`config.mk`:
```
export PLATFORM = asap7
export DESIGN_NAME = fetch_sequencer_flat
export DESIGN_NICKNAME = d
export VERILOG_FILES = /design/src/rtl/fetch_sequencer_if.sv /design/src/rtl/fetch_sequencer.sv /design/src/flat_wrapper.sv
export SDC_FILE = /design/constraint.sdc
export NUM_CORES = 1
export LEC_CHECK = 0
export ABC_AREA = 0
export BUFFER_PORTS_ARGS = -buffer_cell BUFx2_ASAP7_75t_R
export CORE_MARGIN = 1
export CORE_UTILIZATION = 50
export CORNER = TC
export DETAILED_ROUTE_END_ITERATION = 8
export PLACE_DENSITY = 0.73
export SLEW_MARGIN = 40
export SYNTH_ARGS = -nofsm -noshare
export SYNTH_HDL_FRONTEND = slang
export SYNTH_SLANG_ARGS = --single-unit
```
`constraint.sdc`:
```
# times in ps, capacitances in fF
create_clock -name clk -period 480 [get_ports clk]
set_input_delay 24 -clock clk [delete_from_list [all_inputs] [get_ports clk]]
set_output_delay 24 -clock clk [all_outputs]
set_load 0.5 [all_outputs]
```
`src/rtl/fetch_sequencer_if.sv`:
```
// Bundle of the instruction-memory, redirect and decode-side signals of the
// fetch sequencer. The sequencer connects via the master modport; the memory,
// execute and decode side connects via the slave modport.
interface fetch_sequencer_if;
  logic [15:0] imem_addr;
  logic [15:0] imem_rdata;
  logic        redirect_valid;
  logic [15:0] redirect_target;
  logic        instr_valid;
  logic [15:0] instr_data;
  logic [15:0] instr_pc;
  logic        instr_ready;

  modport master (
    output imem_addr,
    input  imem_rdata,
    input  redirect_valid,
    input  redirect_target,
    output instr_valid,
    output instr_data,
    output instr_pc,
    input  instr_ready
  );

  modport slave (
    input  imem_addr,
    output imem_rdata,
    output redirect_valid,
    output redirect_target,
    input  instr_valid,
    input  instr_data,
    input  instr_pc,
    output instr_ready
  );
endinterface

```
`src/rtl/fetch_sequencer.sv`:
```
// Program counter and fetch controller for a synchronous instruction memory.
// Issues sequential word fetches, tracks the single read in flight, and
// buffers returned words in a 2-entry shift queue drained by decode with
// valid/ready. Redirects flush the queue and the in-flight read.
module fetch_sequencer #(
  parameter logic [15:0] RESET_PC = 16'h0000,
  parameter logic [15:0] PC_STEP  = 16'd2
) (
  input  logic               clk,
  input  logic               rst_n,
  input  logic               run,
  fetch_sequencer_if.master  bus
);

  typedef enum logic [0:0] {
    IDLE  = 1'b0,
    FETCH = 1'b1
  } state_t;

  localparam logic [15:0] START_PC = RESET_PC & 16'hFFFE;

  state_t            state_r;
  state_t            state_s;
  logic [15:0]       fetch_pc_r;
  logic [15:0]       fetch_pc_s;
  logic              inflight_v_r;
  logic [15:0]       inflight_pc_r;

  // Queue slot 0 is the head; slot 1 is only valid while slot 0 is valid.
  logic [1:0]        q_v_r;
  logic [1:0][15:0]  q_data_r;
  logic [1:0][15:0]  q_pc_r;
  logic [1:0]        q_v_s;
  logic [1:0][15:0]  q_data_s;
  logic [1:0][15:0]  q_pc_s;

  // Queue contents after the pop, before the push.
  logic [1:0]        a_v_s;
  logic [1:0][15:0]  a_data_s;
  logic [1:0][15:0]  a_pc_s;

  logic              redirect_s;
  logic              pop_s;
  logic              push_s;
  logic              issue_s;
  logic [1:0]        count_s;
  logic [2:0]        occ_s;
  logic              overflow_s;

  assign redirect_s = bus.redirect_valid;
  assign pop_s      = q_v_r[0] & bus.instr_ready;
  assign count_s    = {1'b0, q_v_r[0]} + {1'b0, q_v_r[1]};
  // Slots that will be committed after this edge: queued + in flight - popped.
  assign occ_s      = {1'b0, count_s} + {2'b00, inflight_v_r} - {2'b00, pop_s};
  assign issue_s    = (state_r == FETCH) & ~redirect_s & (occ_s < 3'd2);
  assign push_s     = inflight_v_r & ~redirect_s;
  assign overflow_s = push_s & (count_s == 2'd2) & ~pop_s;

  // Outputs come straight from registers.
  assign bus.imem_addr   = fetch_pc_r;
  assign bus.instr_valid = q_v_r[0];
  assign bus.instr_data  = q_data_r[0];
  assign bus.instr_pc    = q_pc_r[0];

  // Next-state logic: fetch only while run is high; redirects leave state alone.
  always_comb begin
    state_s = state_r;
    case (state_r)
      IDLE: begin
        if (run) state_s = FETCH;
        else     state_s = IDLE;
      end
      FETCH: begin
        if (!run) state_s = IDLE;
        else      state_s = FETCH;
      end
      default: state_s = IDLE;
    endcase
  end

  // Next fetch address: redirect target wins, else advance on issue, else hold.
  always_comb begin
    fetch_pc_s = fetch_pc_r;
    if (redirect_s)   fetch_pc_s = bus.redirect_target & 16'hFFFE;
    else if (issue_s) fetch_pc_s = fetch_pc_r + PC_STEP;
    else              fetch_pc_s = fetch_pc_r;
  end

  // Pop stage: shift slot 1 into the head; an emptied head keeps its data.
  always_comb begin
    a_v_s    = q_v_r;
    a_data_s = q_data_r;
    a_pc_s   = q_pc_r;
    if (pop_s && q_v_r[1]) begin
      a_v_s       = 2'b01;
      a_data_s[0] = q_data_r[1];
      a_pc_s[0]   = q_pc_r[1];
    end else if (pop_s) begin
      a_v_s = 2'b00;
    end else begin
      a_v_s = q_v_r;
    end
  end

  // Push/flush stage: a redirect empties the queue, otherwise append the return.
  always_comb begin
    q_v_s    = a_v_s;
    q_data_s = a_data_s;
    q_pc_s   = a_pc_s;
    if (redirect_s) begin
      q_v_s = 2'b00;
    end else if (push_s) begin
      if (!a_v_s[0]) begin
        q_v_s[0]    = 1'b1;
        q_data_s[0] = bus.imem_rdata;
        q_pc_s[0]   = inflight_pc_r;
      end else begin
        q_v_s[1]    = 1'b1;
        q_data_s[1] = bus.imem_rdata;
        q_pc_s[1]   = inflight_pc_r;
      end
    end else begin
      q_v_s = a_v_s;
    end
  end

  // FSM state and fetch PC registers.
  always_ff @(posedge clk or negedge rst_n) begin
    if (!rst_n) begin
      state_r    <= IDLE;
      fetch_pc_r <= START_PC;
    end else begin
      state_r    <= state_s;
      fetch_pc_r <= fetch_pc_s;
    end
  end

  // In-flight read tracker: set only by an issue, cleared otherwise.
  always_ff @(posedge clk or negedge rst_n) begin
    if (!rst_n) begin
      inflight_v_r  <= 1'b0;
      inflight_pc_r <= 16'h0000;
    end else begin
      inflight_v_r  <= issue_s;
      inflight_pc_r <= issue_s ? fetch_pc_r : inflight_pc_r;
    end
  end

  // Instruction queue registers.
  always_ff @(posedge clk or negedge rst_n) begin
    if (!rst_n) begin
      q_v_r    <= 2'b00;
      q_data_r <= '0;
      q_pc_r   <= '0;
    end else begin
      q_v_r    <= q_v_s;
      q_data_r <= q_data_s;
      q_pc_r   <= q_pc_s;
    end
  end

  fetch_sequencer_chk u_chk (
    .clk        (clk),
    .rst_n      (rst_n),
    .overflow   (overflow_s),
    .head_valid (q_v_r[0]),
    .head_ready (bus.instr_ready),
    .redirect   (redirect_s),
    .head_data  (q_data_r[0]),
    .head_pc    (q_pc_r[0])
  );

endmodule

// Protocol checks for the fetch queue.
module fetch_sequencer_chk (
  input logic        clk,
  input logic        rst_n,
  input logic        overflow,
  input logic        head_valid,
  input logic        head_ready,
  input logic        redirect,
  input logic [15:0] head_data,
  input logic [15:0] head_pc
);

  a_no_overflow: assert property (@(posedge clk) disable iff (!rst_n) !overflow);

  a_head_stable: assert property (@(posedge clk) disable iff (!rst_n)
    (head_valid && !head_ready && !redirect) |=> ($stable(head_data) && $stable(head_pc)));

endmodule

```
`src/flat_wrapper.sv`:
```
// flat-port wrapper written by rule: the top's interface ports become plain ports
module fetch_sequencer_flat 
#(
  parameter logic [15:0] RESET_PC = 16'h0000,
  parameter logic [15:0] PC_STEP  = 16'd2
)
  (clk, rst_n, run, bus_imem_addr, bus_imem_rdata, bus_redirect_valid, bus_redirect_target, bus_instr_valid, bus_instr_data, bus_instr_pc, bus_instr_ready);
  fetch_sequencer_if bus_i ();
  input  logic clk;
  input  logic rst_n;
  input  logic run;
  output wire logic [$bits(bus_i.imem_addr)-1:0] bus_imem_addr;
  input wire logic [$bits(bus_i.imem_rdata)-1:0] bus_imem_rdata;
  input wire logic [$bits(bus_i.redirect_valid)-1:0] bus_redirect_valid;
  input wire logic [$bits(bus_i.redirect_target)-1:0] bus_redirect_target;
  output wire logic [$bits(bus_i.instr_valid)-1:0] bus_instr_valid;
  output wire logic [$bits(bus_i.instr_data)-1:0] bus_instr_data;
  output wire logic [$bits(bus_i.instr_pc)-1:0] bus_instr_pc;
  input wire logic [$bits(bus_i.instr_ready)-1:0] bus_instr_ready;
  assign bus_imem_addr = bus_i.imem_addr;
  assign bus_i.imem_rdata = bus_imem_rdata;
  assign bus_i.redirect_valid = bus_redirect_valid;
  assign bus_i.redirect_target = bus_redirect_target;
  assign bus_instr_valid = bus_i.instr_valid;
  assign bus_instr_data = bus_i.instr_data;
  assign bus_instr_pc = bus_i.instr_pc;
  assign bus_i.instr_ready = bus_instr_ready;
  fetch_sequencer #(.RESET_PC(RESET_PC), .PC_STEP(PC_STEP)) u_core (.clk(clk), .rst_n(rst_n), .run(run), .bus(bus_i));
endmodule
```
Word level (Yosys, flattened, before mapping)
Cells that the tools add are included.
- add/sub/neg operators: 4
- multipliers: 0
- divide/modulo/power cells: 0
- $lt $le $gt $ge: 1
- equal/unequal tests: 0
- shifts and indexed selects: 0
- multiplexer cells: 16
- bitwise operators: 5
- reductions and logical operators: 3
- operator list (cell ; number):
    16-bit two-way mux ; 10
    16-bit by 2-bit adder with 16-bit output (second input constant) ; 1
    2-bit two-way mux ; 4
    1-bit AND ; 4
    2-bit by 1-bit adder with 3-bit output ; 1
    3-bit by 2-bit less-than comparator with 1-bit output (second input constant) ; 1
    3-bit AND reduction ; 1
    3-bit by 1-bit subtractor with 3-bit output ; 1
    1-bit by 1-bit adder with 2-bit output ; 1
    1-bit two-way mux ; 2
    2-bit nonzero test ; 1
    1-bit logical AND ; 1
    1-bit NOT ; 1
- flip-flop bits (word level): 100
- bits in latches: 0
- memory bits (writable): 0
- ROM bits: 0
- bits of input ports: 37
- word-level logic and storage cells: 38
- memories: 0

Depth between registers and ports, before layout
Gate-level depths: netlist of the first run.
- word-level depth: 7
- gate-level depth with buffers: 7

Worst setup path after synthesis of the first run
Ideal clock, no wire load.
- path kind: register to register
- start point: register u_core.q_v_r[0]
- end point: register u_core.q_data_r (netlist bit u_core.bus.instr_data[5])
- library setup time: 21.3 ps
- data arrival time: 251.5 ps
- data required time: 458.7 ps
- slack: 207.2 ps
- cell stages (with the launch flop): 6
- buffers on the path: 1
- period minus slack after synthesis: 272.8 ps
- path through: DFFASRHQNx1 -> AO21x1 -> NAND2x1 -> AND2x2 -> BUFx2 -> AO221x1
- cells in the longest elaborated chain, start to end: 6
- ends and longest elaborated chain (element ; line ; RTL):
    start: declaration ; fetch_sequencer.sv:30 ; logic [1:0] q_v_r;
    start signal: assignment ; fetch_sequencer.sv:156 ; q_v_r <= q_v_s;
    1-bit AND ; fetch_sequencer.sv:51 ; assign pop_s = q_v_r[0] & bus.instr_ready;
    2-bit two-way mux / 1-bit logical AND (equally long branches) ; fetch_sequencer.sv:98, fetch_sequencer.sv:94 ;
    2-bit two-way mux / 16-bit two-way mux (equally long branches) ; fetch_sequencer.sv:94 ; if (pop_s && q_v_r[1]) begin
    16-bit two-way mux ; fetch_sequencer.sv:113 ; if (!a_v_s[0]) begin
    16-bit two-way mux ; fetch_sequencer.sv:112 ; end else if (push_s) begin
    16-bit two-way mux * ; fetch_sequencer.sv:110 ; if (redirect_s) begin
    end signal: assignment ; fetch_sequencer.sv:157 ; q_data_r <= q_data_s;
    end: declaration ; fetch_sequencer.sv:31 ; logic [1:0][15:0] q_data_r;
Every way passes the cells marked *; elsewhere a longest branch is shown, timed or not.
A chain may end at the register's enable or synchronous reset.

Final worst setup path of the first run
- start point: register u_core.q_v_r[0]
- end point: register u_core.q_data_r (netlist bit u_core.bus.instr_data[15])
Same word-level chain as after synthesis.

==> results of run 1 <==
-- cell usage after synthesis --
master                   number  area [um^2]
OA211x2_ASAP7_75t_R           5       0.5832
NOR2x1_ASAP7_75t_R           47        4.112
BUFx2_ASAP7_75t_R            22        1.604
AOI21x1_ASAP7_75t_R          18        2.100
XNOR2x1_ASAP7_75t_R           1       0.1750
OR2x2_ASAP7_75t_R             2       0.1750
OAI22x1_ASAP7_75t_R          15        2.187
AND5x1_ASAP7_75t_R            1       0.1166
AND2x2_ASAP7_75t_R           23        2.012
BUFx3_ASAP7_75t_R             3       0.2624
OR5x1_ASAP7_75t_R             3       0.3499
DFFASRHQNx1_ASAP7_75t_R      97        36.77
AO221x1_ASAP7_75t_R          21        3.062
OA31x2_ASAP7_75t_R            5        1.094
INVx2_ASAP7_75t_R             1      0.05832
OR3x1_ASAP7_75t_R             8       0.6998
AO221x2_ASAP7_75t_R           1       0.1604
NOR3x1_ASAP7_75t_R            2       0.3208
BUFx6f_ASAP7_75t_R            2       0.2916
OA21x2_ASAP7_75t_R           16        1.633
INVx1_ASAP7_75t_R            53        2.318
AND4x1_ASAP7_75t_R            1       0.1021
TIEHIx1_ASAP7_75t_R           1      0.04374
AO222x2_ASAP7_75t_R           1       0.1750
AND3x1_ASAP7_75t_R            2       0.1750
AO21x1_ASAP7_75t_R           44        3.849
NAND2x1_ASAP7_75t_R          14        1.225
TIELOx1_ASAP7_75t_R           1      0.04374
AO32x1_ASAP7_75t_R            6       0.6998
OR4x1_ASAP7_75t_R             6       0.6124
OAI21x1_ASAP7_75t_R           1       0.1166
-- worst max-delay path, cell delays in order (launching register included) --
cell	delay, ps
DFFASRHQNx1_ASAP7_75t_R	82
AO21x1_ASAP7_75t_R	45
NAND2x1_ASAP7_75t_R	21
BUFx3_ASAP7_75t_R	43
AND2x2_ASAP7_75t_R	73
AO221x1_ASAP7_75t_R	46
-- final timing paths --
check,depth (start not counted),from,slack [ps],end
max in group asynchronous,6,rst_n,372,u_core.a_data_s[18]
worst min-delay path,4,rst_n,3,u_core.bus.instr_pc[13]
min in group clk,4,run,5,u_core.state_r
worst min register to register,1,u_core.a_pc_s[22],59,u_core.a_pc_s[22]
worst max-delay path,5,u_core.q_v_r[0],139,u_core.bus.instr_data[15]
worst max register to register,5,u_core.q_v_r[0],139,u_core.bus.instr_data[15]
-- registers in the layout (all words and copies together), names as in the netlist --
register and cells:
u_core.bus.instr_data 16, u_core.inflight_v_r 1, u_core.a_data_s 16, u_core.inflight_pc_r 15, u_core.state_r 1, u_core.q_v_r 2, u_core.a_pc_s 15, u_core.bus.instr_pc 16
u_core.bus.imem_addr 15
-- layout make-up --
type                       count  area, um^2  share of cell area
clock buffer                  13       1.677             0.01973
clock inverter                 3      0.2333            0.002745
inverter                      54       2.377             0.02796
multi-input combinational    243       25.73              0.3028
sequential                    97       36.77              0.4327
tap                           84       2.449             0.02882
tie                           98       4.287             0.05044
timing repair buffer         149       11.46              0.1348
-- cells by family (layout without fill, tap and decap cells) --
kind of cell    count (synthesis)  after routing  share of synthesized area
xor+xnor                        1              1                   0.002606
flops                          97             97                     0.5478
other cells                     2             98                   0.001303
simple gates                  109            109                     0.1475
compound gates                133            133                     0.2333
buf+inv                        81            219                    0.06755
-- layer usage --
| metal | track usage | part of all wire | up-vias |
|---|---|---|---|
| M7 | 0 | 0 | - |
| M6 | 0 | 0 | 0 |
| M5 | 0.03744 | 0.047 | 0 |
| M4 | 0.02681 | 0.091 | 56 |
| M3 | 0.1863 | 0.50 | 284 |
| M2 | 0.2023 | 0.36 | 2772 |
| M1 | - | - | 1803 |
-- power groups by stage --
stage | clock (W) | combinational (W) | sequential (W)
CTS | 0.000149 | 0.000136 | 0.000299
global placement | 0 | 0.000126 | 0.000304
global route | 0.000157 | 0.000146 | 0.000302
finish | 0.000148 | 0.000137 | 0.000299
detailed placement | 0 | 0.000127 | 0.000305
floorplan | 0 | 0.0000868 | 0.000301
-- what timing repair did --
| action | in CTS | in global routing |
|---|---|---|
| hold buffers | 57 | 2 |
| setup buffers | 0 | 0 |
| hold endpoints to repair | 116 | 10 |
| gates resized for setup | 0 | 0 |
-- cell usage in the layout, fill, tap and decap left out, types with 3 or more instances in the layout --
cell and instances:
NAND2x1_ASAP7_75t_R 14, AOI21x1_ASAP7_75t_R 18, OA31x2_ASAP7_75t_R 5, DFFASRHQNx1_ASAP7_75t_R 97, TIEHIx1_ASAP7_75t_R 97, OA211x2_ASAP7_75t_R 5, BUFx2_ASAP7_75t_R 141, OR5x1_ASAP7_75t_R 3
AO21x1_ASAP7_75t_R 44, NOR2x1_ASAP7_75t_R 47, OAI22x1_ASAP7_75t_R 15, AO221x1_ASAP7_75t_R 21, OR3x1_ASAP7_75t_R 8, OA21x2_ASAP7_75t_R 16, AO32x1_ASAP7_75t_R 6, BUFx4_ASAP7_75t_R 10
BUFx3_ASAP7_75t_R 5, AND2x2_ASAP7_75t_R 23, INVx1_ASAP7_75t_R 53, OR4x1_ASAP7_75t_R 6
-- per-stage QoR --
step	cell area (um^2)	setup slack, ps	hold slack, ps	utilization
3_5_place_dp	78.13	147.1	29.50	0.5962
5_1_grt	84.99	131.6	0.7546	0.6485
2_1_floorplan	71.33	207.2	2.837	-
3_3_place_gp	78.12	151.1	29.42	0.5961
4_1_cts	84.20	143.3	1.593	0.6425
6_report	84.99	139.2	2.826	0.6485
==> run metrics, run 1 <==
run status=finished clean; Critical Setup Path Class=reg -> reg; Hold Vio Cnt, Final=0; placer congestion estimate=0.5261; Warnings, synthesis=1; number of antenna-violating nets in the routed design=0; port bufs=83; sequential power share=0.512; data arrival time of the critical path=roughly 390 ps; Core Box Area=between 100 and 150 um^2; Rows=between 40 and 50; maximum fanout along the worst path=31; Int Pwr=~0.00041 W; sum of routed wire length over all layers=1.328 mm; drt initial violations=roughly 150; register clock-pin slew on the reported worst setup and hold paths=approximately 28 ps; number of max-slew violations in the final report=0; routed length per placed instance=between 1.5 and 2 um; via density per instance=around 6.6; sort of element at the start of the critical path=flop; Seq/Total Area, Yosys=0.5478; Worst-Margin Slew=about 170 ps; global-route wire length before repair=2.189 mm; Clock Latency Late Sink=around 66 ps; TritonCTS Buffers=9; Total Neg Setup Slack=0 ps; netlist area before placement=about 67 um^2; Die ar.=between 150 and 200 um^2; min cycle time layout=approximately 340 ps; post-detail-place hpwl=between 800 and 900 um; number of sinks handled by clock tree synthesis=97; buffer depth of the longest clock path=2; vias in the first global route=approximately 4.7k; Synth Register Bits=97; Slew headroom=0.4802; final worst clock skew=around 4.6 ps; initial standard-cell utilization of the core=0.5122; required time at the endpoint of the critical path=between 500 and 600 ps; Mean Syn Cell Area=0.1587 um^2; number of filler instances in the final layout=674; first-pass iteration count of the detailed router=4; non-filler instance count after layout=about 740; clock tree from TritonCTS=built; number of library cell types mapped by synthesis=31; combinational fraction of design power=0.235; net switching power=approximately 0.00018 W; maximum level of the CTS H-tree=3; Final Total Pwr=0.0005834 W; Total GRT Usage=0.09200; power density over the cells=approximately 6900 nW/um^2; wire length the detailed router placed on M2=between 400 and 500 um; maximum number of pins on one net before global-route repair=78; antenna diode count=0; part of the total power dissipated in the clock network=0.253; ratio of cells with drive above 1 in the final layout=0.3333; endpoint class of the critical path=flop; clock tree root buffer cell=BUFx4_ASAP7_75t_R; dpl cells=664; total length of routed M4 wires=121 um; floorplan die height=13.59 um; post-detailed-route DRC marker count=0; signed area change from the synthesized netlist to the final layout=26.61%; class of the most critical hold timing path=in -> async; via count=between 4k and 5k; peak clock frequency supported by timing=about 2900 MHz; sum of overflow across all layers after global routing=0; count of final setup violators=0; switching share of power=0.3026; RSZ-0062 raised after global routing=false; worst voltage drop across the vdd grid=~3.2 mV; Post-Synthesis Cells=~420; final critical-path share of the clock period=0.7100; final layout net count=about 690; Ports=86; routed length on M3=661 um; die outline width=between 10 and 15 um; static leakage=54.09 nW; max cap viols=0
(Power assumes the default switching activity.)
==> inputs of run 2 (changes only) <==
==> constraint.sdc (replaced) <==
# times in ps, capacitances in fF
create_clock -name clk -period 345 [get_ports clk]
set_input_delay 17.25 -clock clk [delete_from_list [all_inputs] [get_ports clk]]
set_output_delay 17.25 -clock clk [all_outputs]
set_load 0.5 [all_outputs]
==> run metrics, run 2 (synthesized netlist as in run 1, its figures left out) <==
Worst-Margin Slew=between 150 and 200 ps; instance count on the critical path=5; number of gates resized after CTS=0; drt initial violations=approximately 130; clock tree from TritonCTS=built; maximum fanout along the worst path=19; maximum number of pins on one net before global-route repair=between 50 and 60; register clock-pin slew on the reported worst setup and hold paths=27 ps; endpoint class of the critical path=flop; post-detailed-route DRC marker count=0; required time at the endpoint of the critical path=around 400 ps; floorplan die height=between 10 and 15 um; sum of routed wire length over all layers=approximately 1.3 mm; first-pass iteration count of the detailed router=4; number of antenna-violating nets in the routed design=0; final layout net count=between 700 and 800; antenna diode count=0; TritonCTS Buffers=9; Clock Latency Late Sink=roughly 65 ps; CP delay by family, top=simple AND/OR/NAND/NOR gates; Hold Crit Depth=4; critical-path cell list=AO21x1, NOR3x1, BUFx3, NOR2x1, AO21x1; vias in the first global route=about 4.7k; port bufs=83; commonest non-fill, non-tap cell in the layout=BUFx2_ASAP7_75t_R; final worst clock skew=4.426 ps; post-detail-place hpwl=901.8 um; Rows=42; sum of overflow across all layers after global routing=0; global-route wire length before repair=approximately 2.2 mm; peak clock frequency supported by timing=3286 MHz; Slew headroom=0.4508; Post-Place Cell Area=between 70 and 80 um^2; maximum level of the CTS H-tree=3; number of sinks handled by clock tree synthesis=a little under 100; wire length the detailed router placed on M2=roughly 480 um; Core Box Area=roughly 130 um^2; min cycle time layout=just over 300 ps; CP bufs+invs=1; cells on worst reg2reg path=5; Hold Vio Cnt, Final=0; initial standard-cell utilization of the core=0.5122; placer congestion estimate=around 0.52; routed length on M3=around 670 um; total length of routed M4 wires=~130 um; data arrival time of the critical path=around 360 ps; routed length per placed instance=between 1.5 and 2 um; master of the slowest instance on the critical path=DFFASRHQNx1_ASAP7_75t_R; number of max-slew violations in the final report=0; Critical Setup Path Class=reg -> reg; count of final setup violators=0; ratio of cells with drive above 1 in the final layout=0.3472; worst voltage drop across the vdd grid=just under 4 mV; commonest cells after routing, fill and taps aside=BUFx2_ASAP7_75t_R, DFFASRHQNx1_ASAP7_75t_R, TIEHIx1_ASAP7_75t_R; via density per instance=6.591; run status=finished clean; fin area=85.79 um^2; maximum cell stage delay along the critical path=about 82 ps; class of the most critical hold timing path=in -> reg; RSZ-0062 raised after global routing=false; Total GRT Usage=0.09248; via count=4976; crit-path most repeated cell=AO21x1_ASAP7_75t_R; max cap viols=0; die outline width=~14 um; clock tree root buffer cell=BUFx4_ASAP7_75t_R; power density over the cells=9350 nW/um^2; highest signal layer in the routed design=M5; signed area change from the synthesized netlist to the final layout=27.80%; Total Neg Setup Slack=0 ps; sort of element at the start of the critical path=flop; buffer depth of the longest clock path=2; Die ar.=approximately 180 um^2; final critical-path share of the clock period=0.8822; Ports=86; static leakage=between 50 and 60 nW
-- run 2: cell count changes in the layout (fill, tap and decap cells not counted) --
cell and change:
BUFx2_ASAP7_75t_R +12, BUFx3_ASAP7_75t_R +4, BUFx6f_ASAP7_75t_R +3, BUFx16f_ASAP7_75t_R -2
INVx3_ASAP7_75t_R -2, BUFx10_ASAP7_75t_R +1, BUFx4_ASAP7_75t_R -1, BUFx8_ASAP7_75t_R -1
-- run 2: worst paths after layout --
path | from | slack, ps | endpoint
setup / recovery | u_core.q_v_r[0] | 41 | u_core.a_data_s[21]
hold / removal | bus_redirect_target[5] | 3 | u_core.bus.imem_addr[5]
setup reg to reg | u_core.q_v_r[0] | 41 | u_core.a_data_s[21]
hold reg to reg | u_core.a_pc_s[28] | 59 | u_core.a_pc_s[28]
max in group asynchronous | rst_n | 246 | u_core.bus.instr_data[11]
min in group asynchronous | rst_n | 4 | u_core.bus.instr_pc[10]
-- run 2: final cells by class --
cell class	instances	area, um^2
Fill cell	689	45.26
Sequential cell	97	36.77
Timing Repair Buffer	164	12.44
Inverter	54	2.377
Clock inverter	1	0.08748
Multi-Input combinational cell	243	25.73
Tap cell	84	2.449
Tie cell	98	4.287
Clock buffer	14	1.648
-- run 2: per-layer routing --
| metal | global-route usage | up-vias |
|---|---|---|
| M1 | - | 1831 |
| M2 | 0.2077 | 2784 |
| M3 | 0.1875 | 306 |
| M4 | 0.02549 | 55 |
| M5 | 0.03399 | 0 |
| M6 | 0 | 0 |
| M7 | 0 | - |
-- run 2: power by group --
part	switching (W)	total, W	internal (W)
Clock	0.000105	0.000193	0.0000880
Combinational	0.0000881	0.000194	0.000105
Sequential	0.0000479	0.000416	0.000368
-- run 2: worst reg2reg max path: stages, from the launching register on --
cell	delay, ps
DFFASRHQNx1_ASAP7_75t_R	82
AO21x1_ASAP7_75t_R	45
NOR3x1_ASAP7_75t_R	74
BUFx3_ASAP7_75t_R	58
NOR2x1_ASAP7_75t_R	15
AO21x1_ASAP7_75t_R	25
-- run 2: what timing repair did --
item	CTS	global route
endpoints found under the hold margin	90	4
hold buffers	65	4
setup buffers	0	0
-- run 2: stage by stage --
stage	cells	worst slack (ps)	hold slack, ps	power, W	util
2_1_floorplan	519	72.17	-3.913	0.0005388	-
3_3_place_gp	669	53.97	22.65	0.0005995	0.6004
3_5_place_dp	669	48.59	22.72	0.0006032	0.6004
4_1_cts	749	44.98	0.8743	0.0008031	0.6498
5_1_grt	755	32.05	0.08865	0.0008292	0.6547
6_report	755	40.64	2.838	0.0008021	0.6547
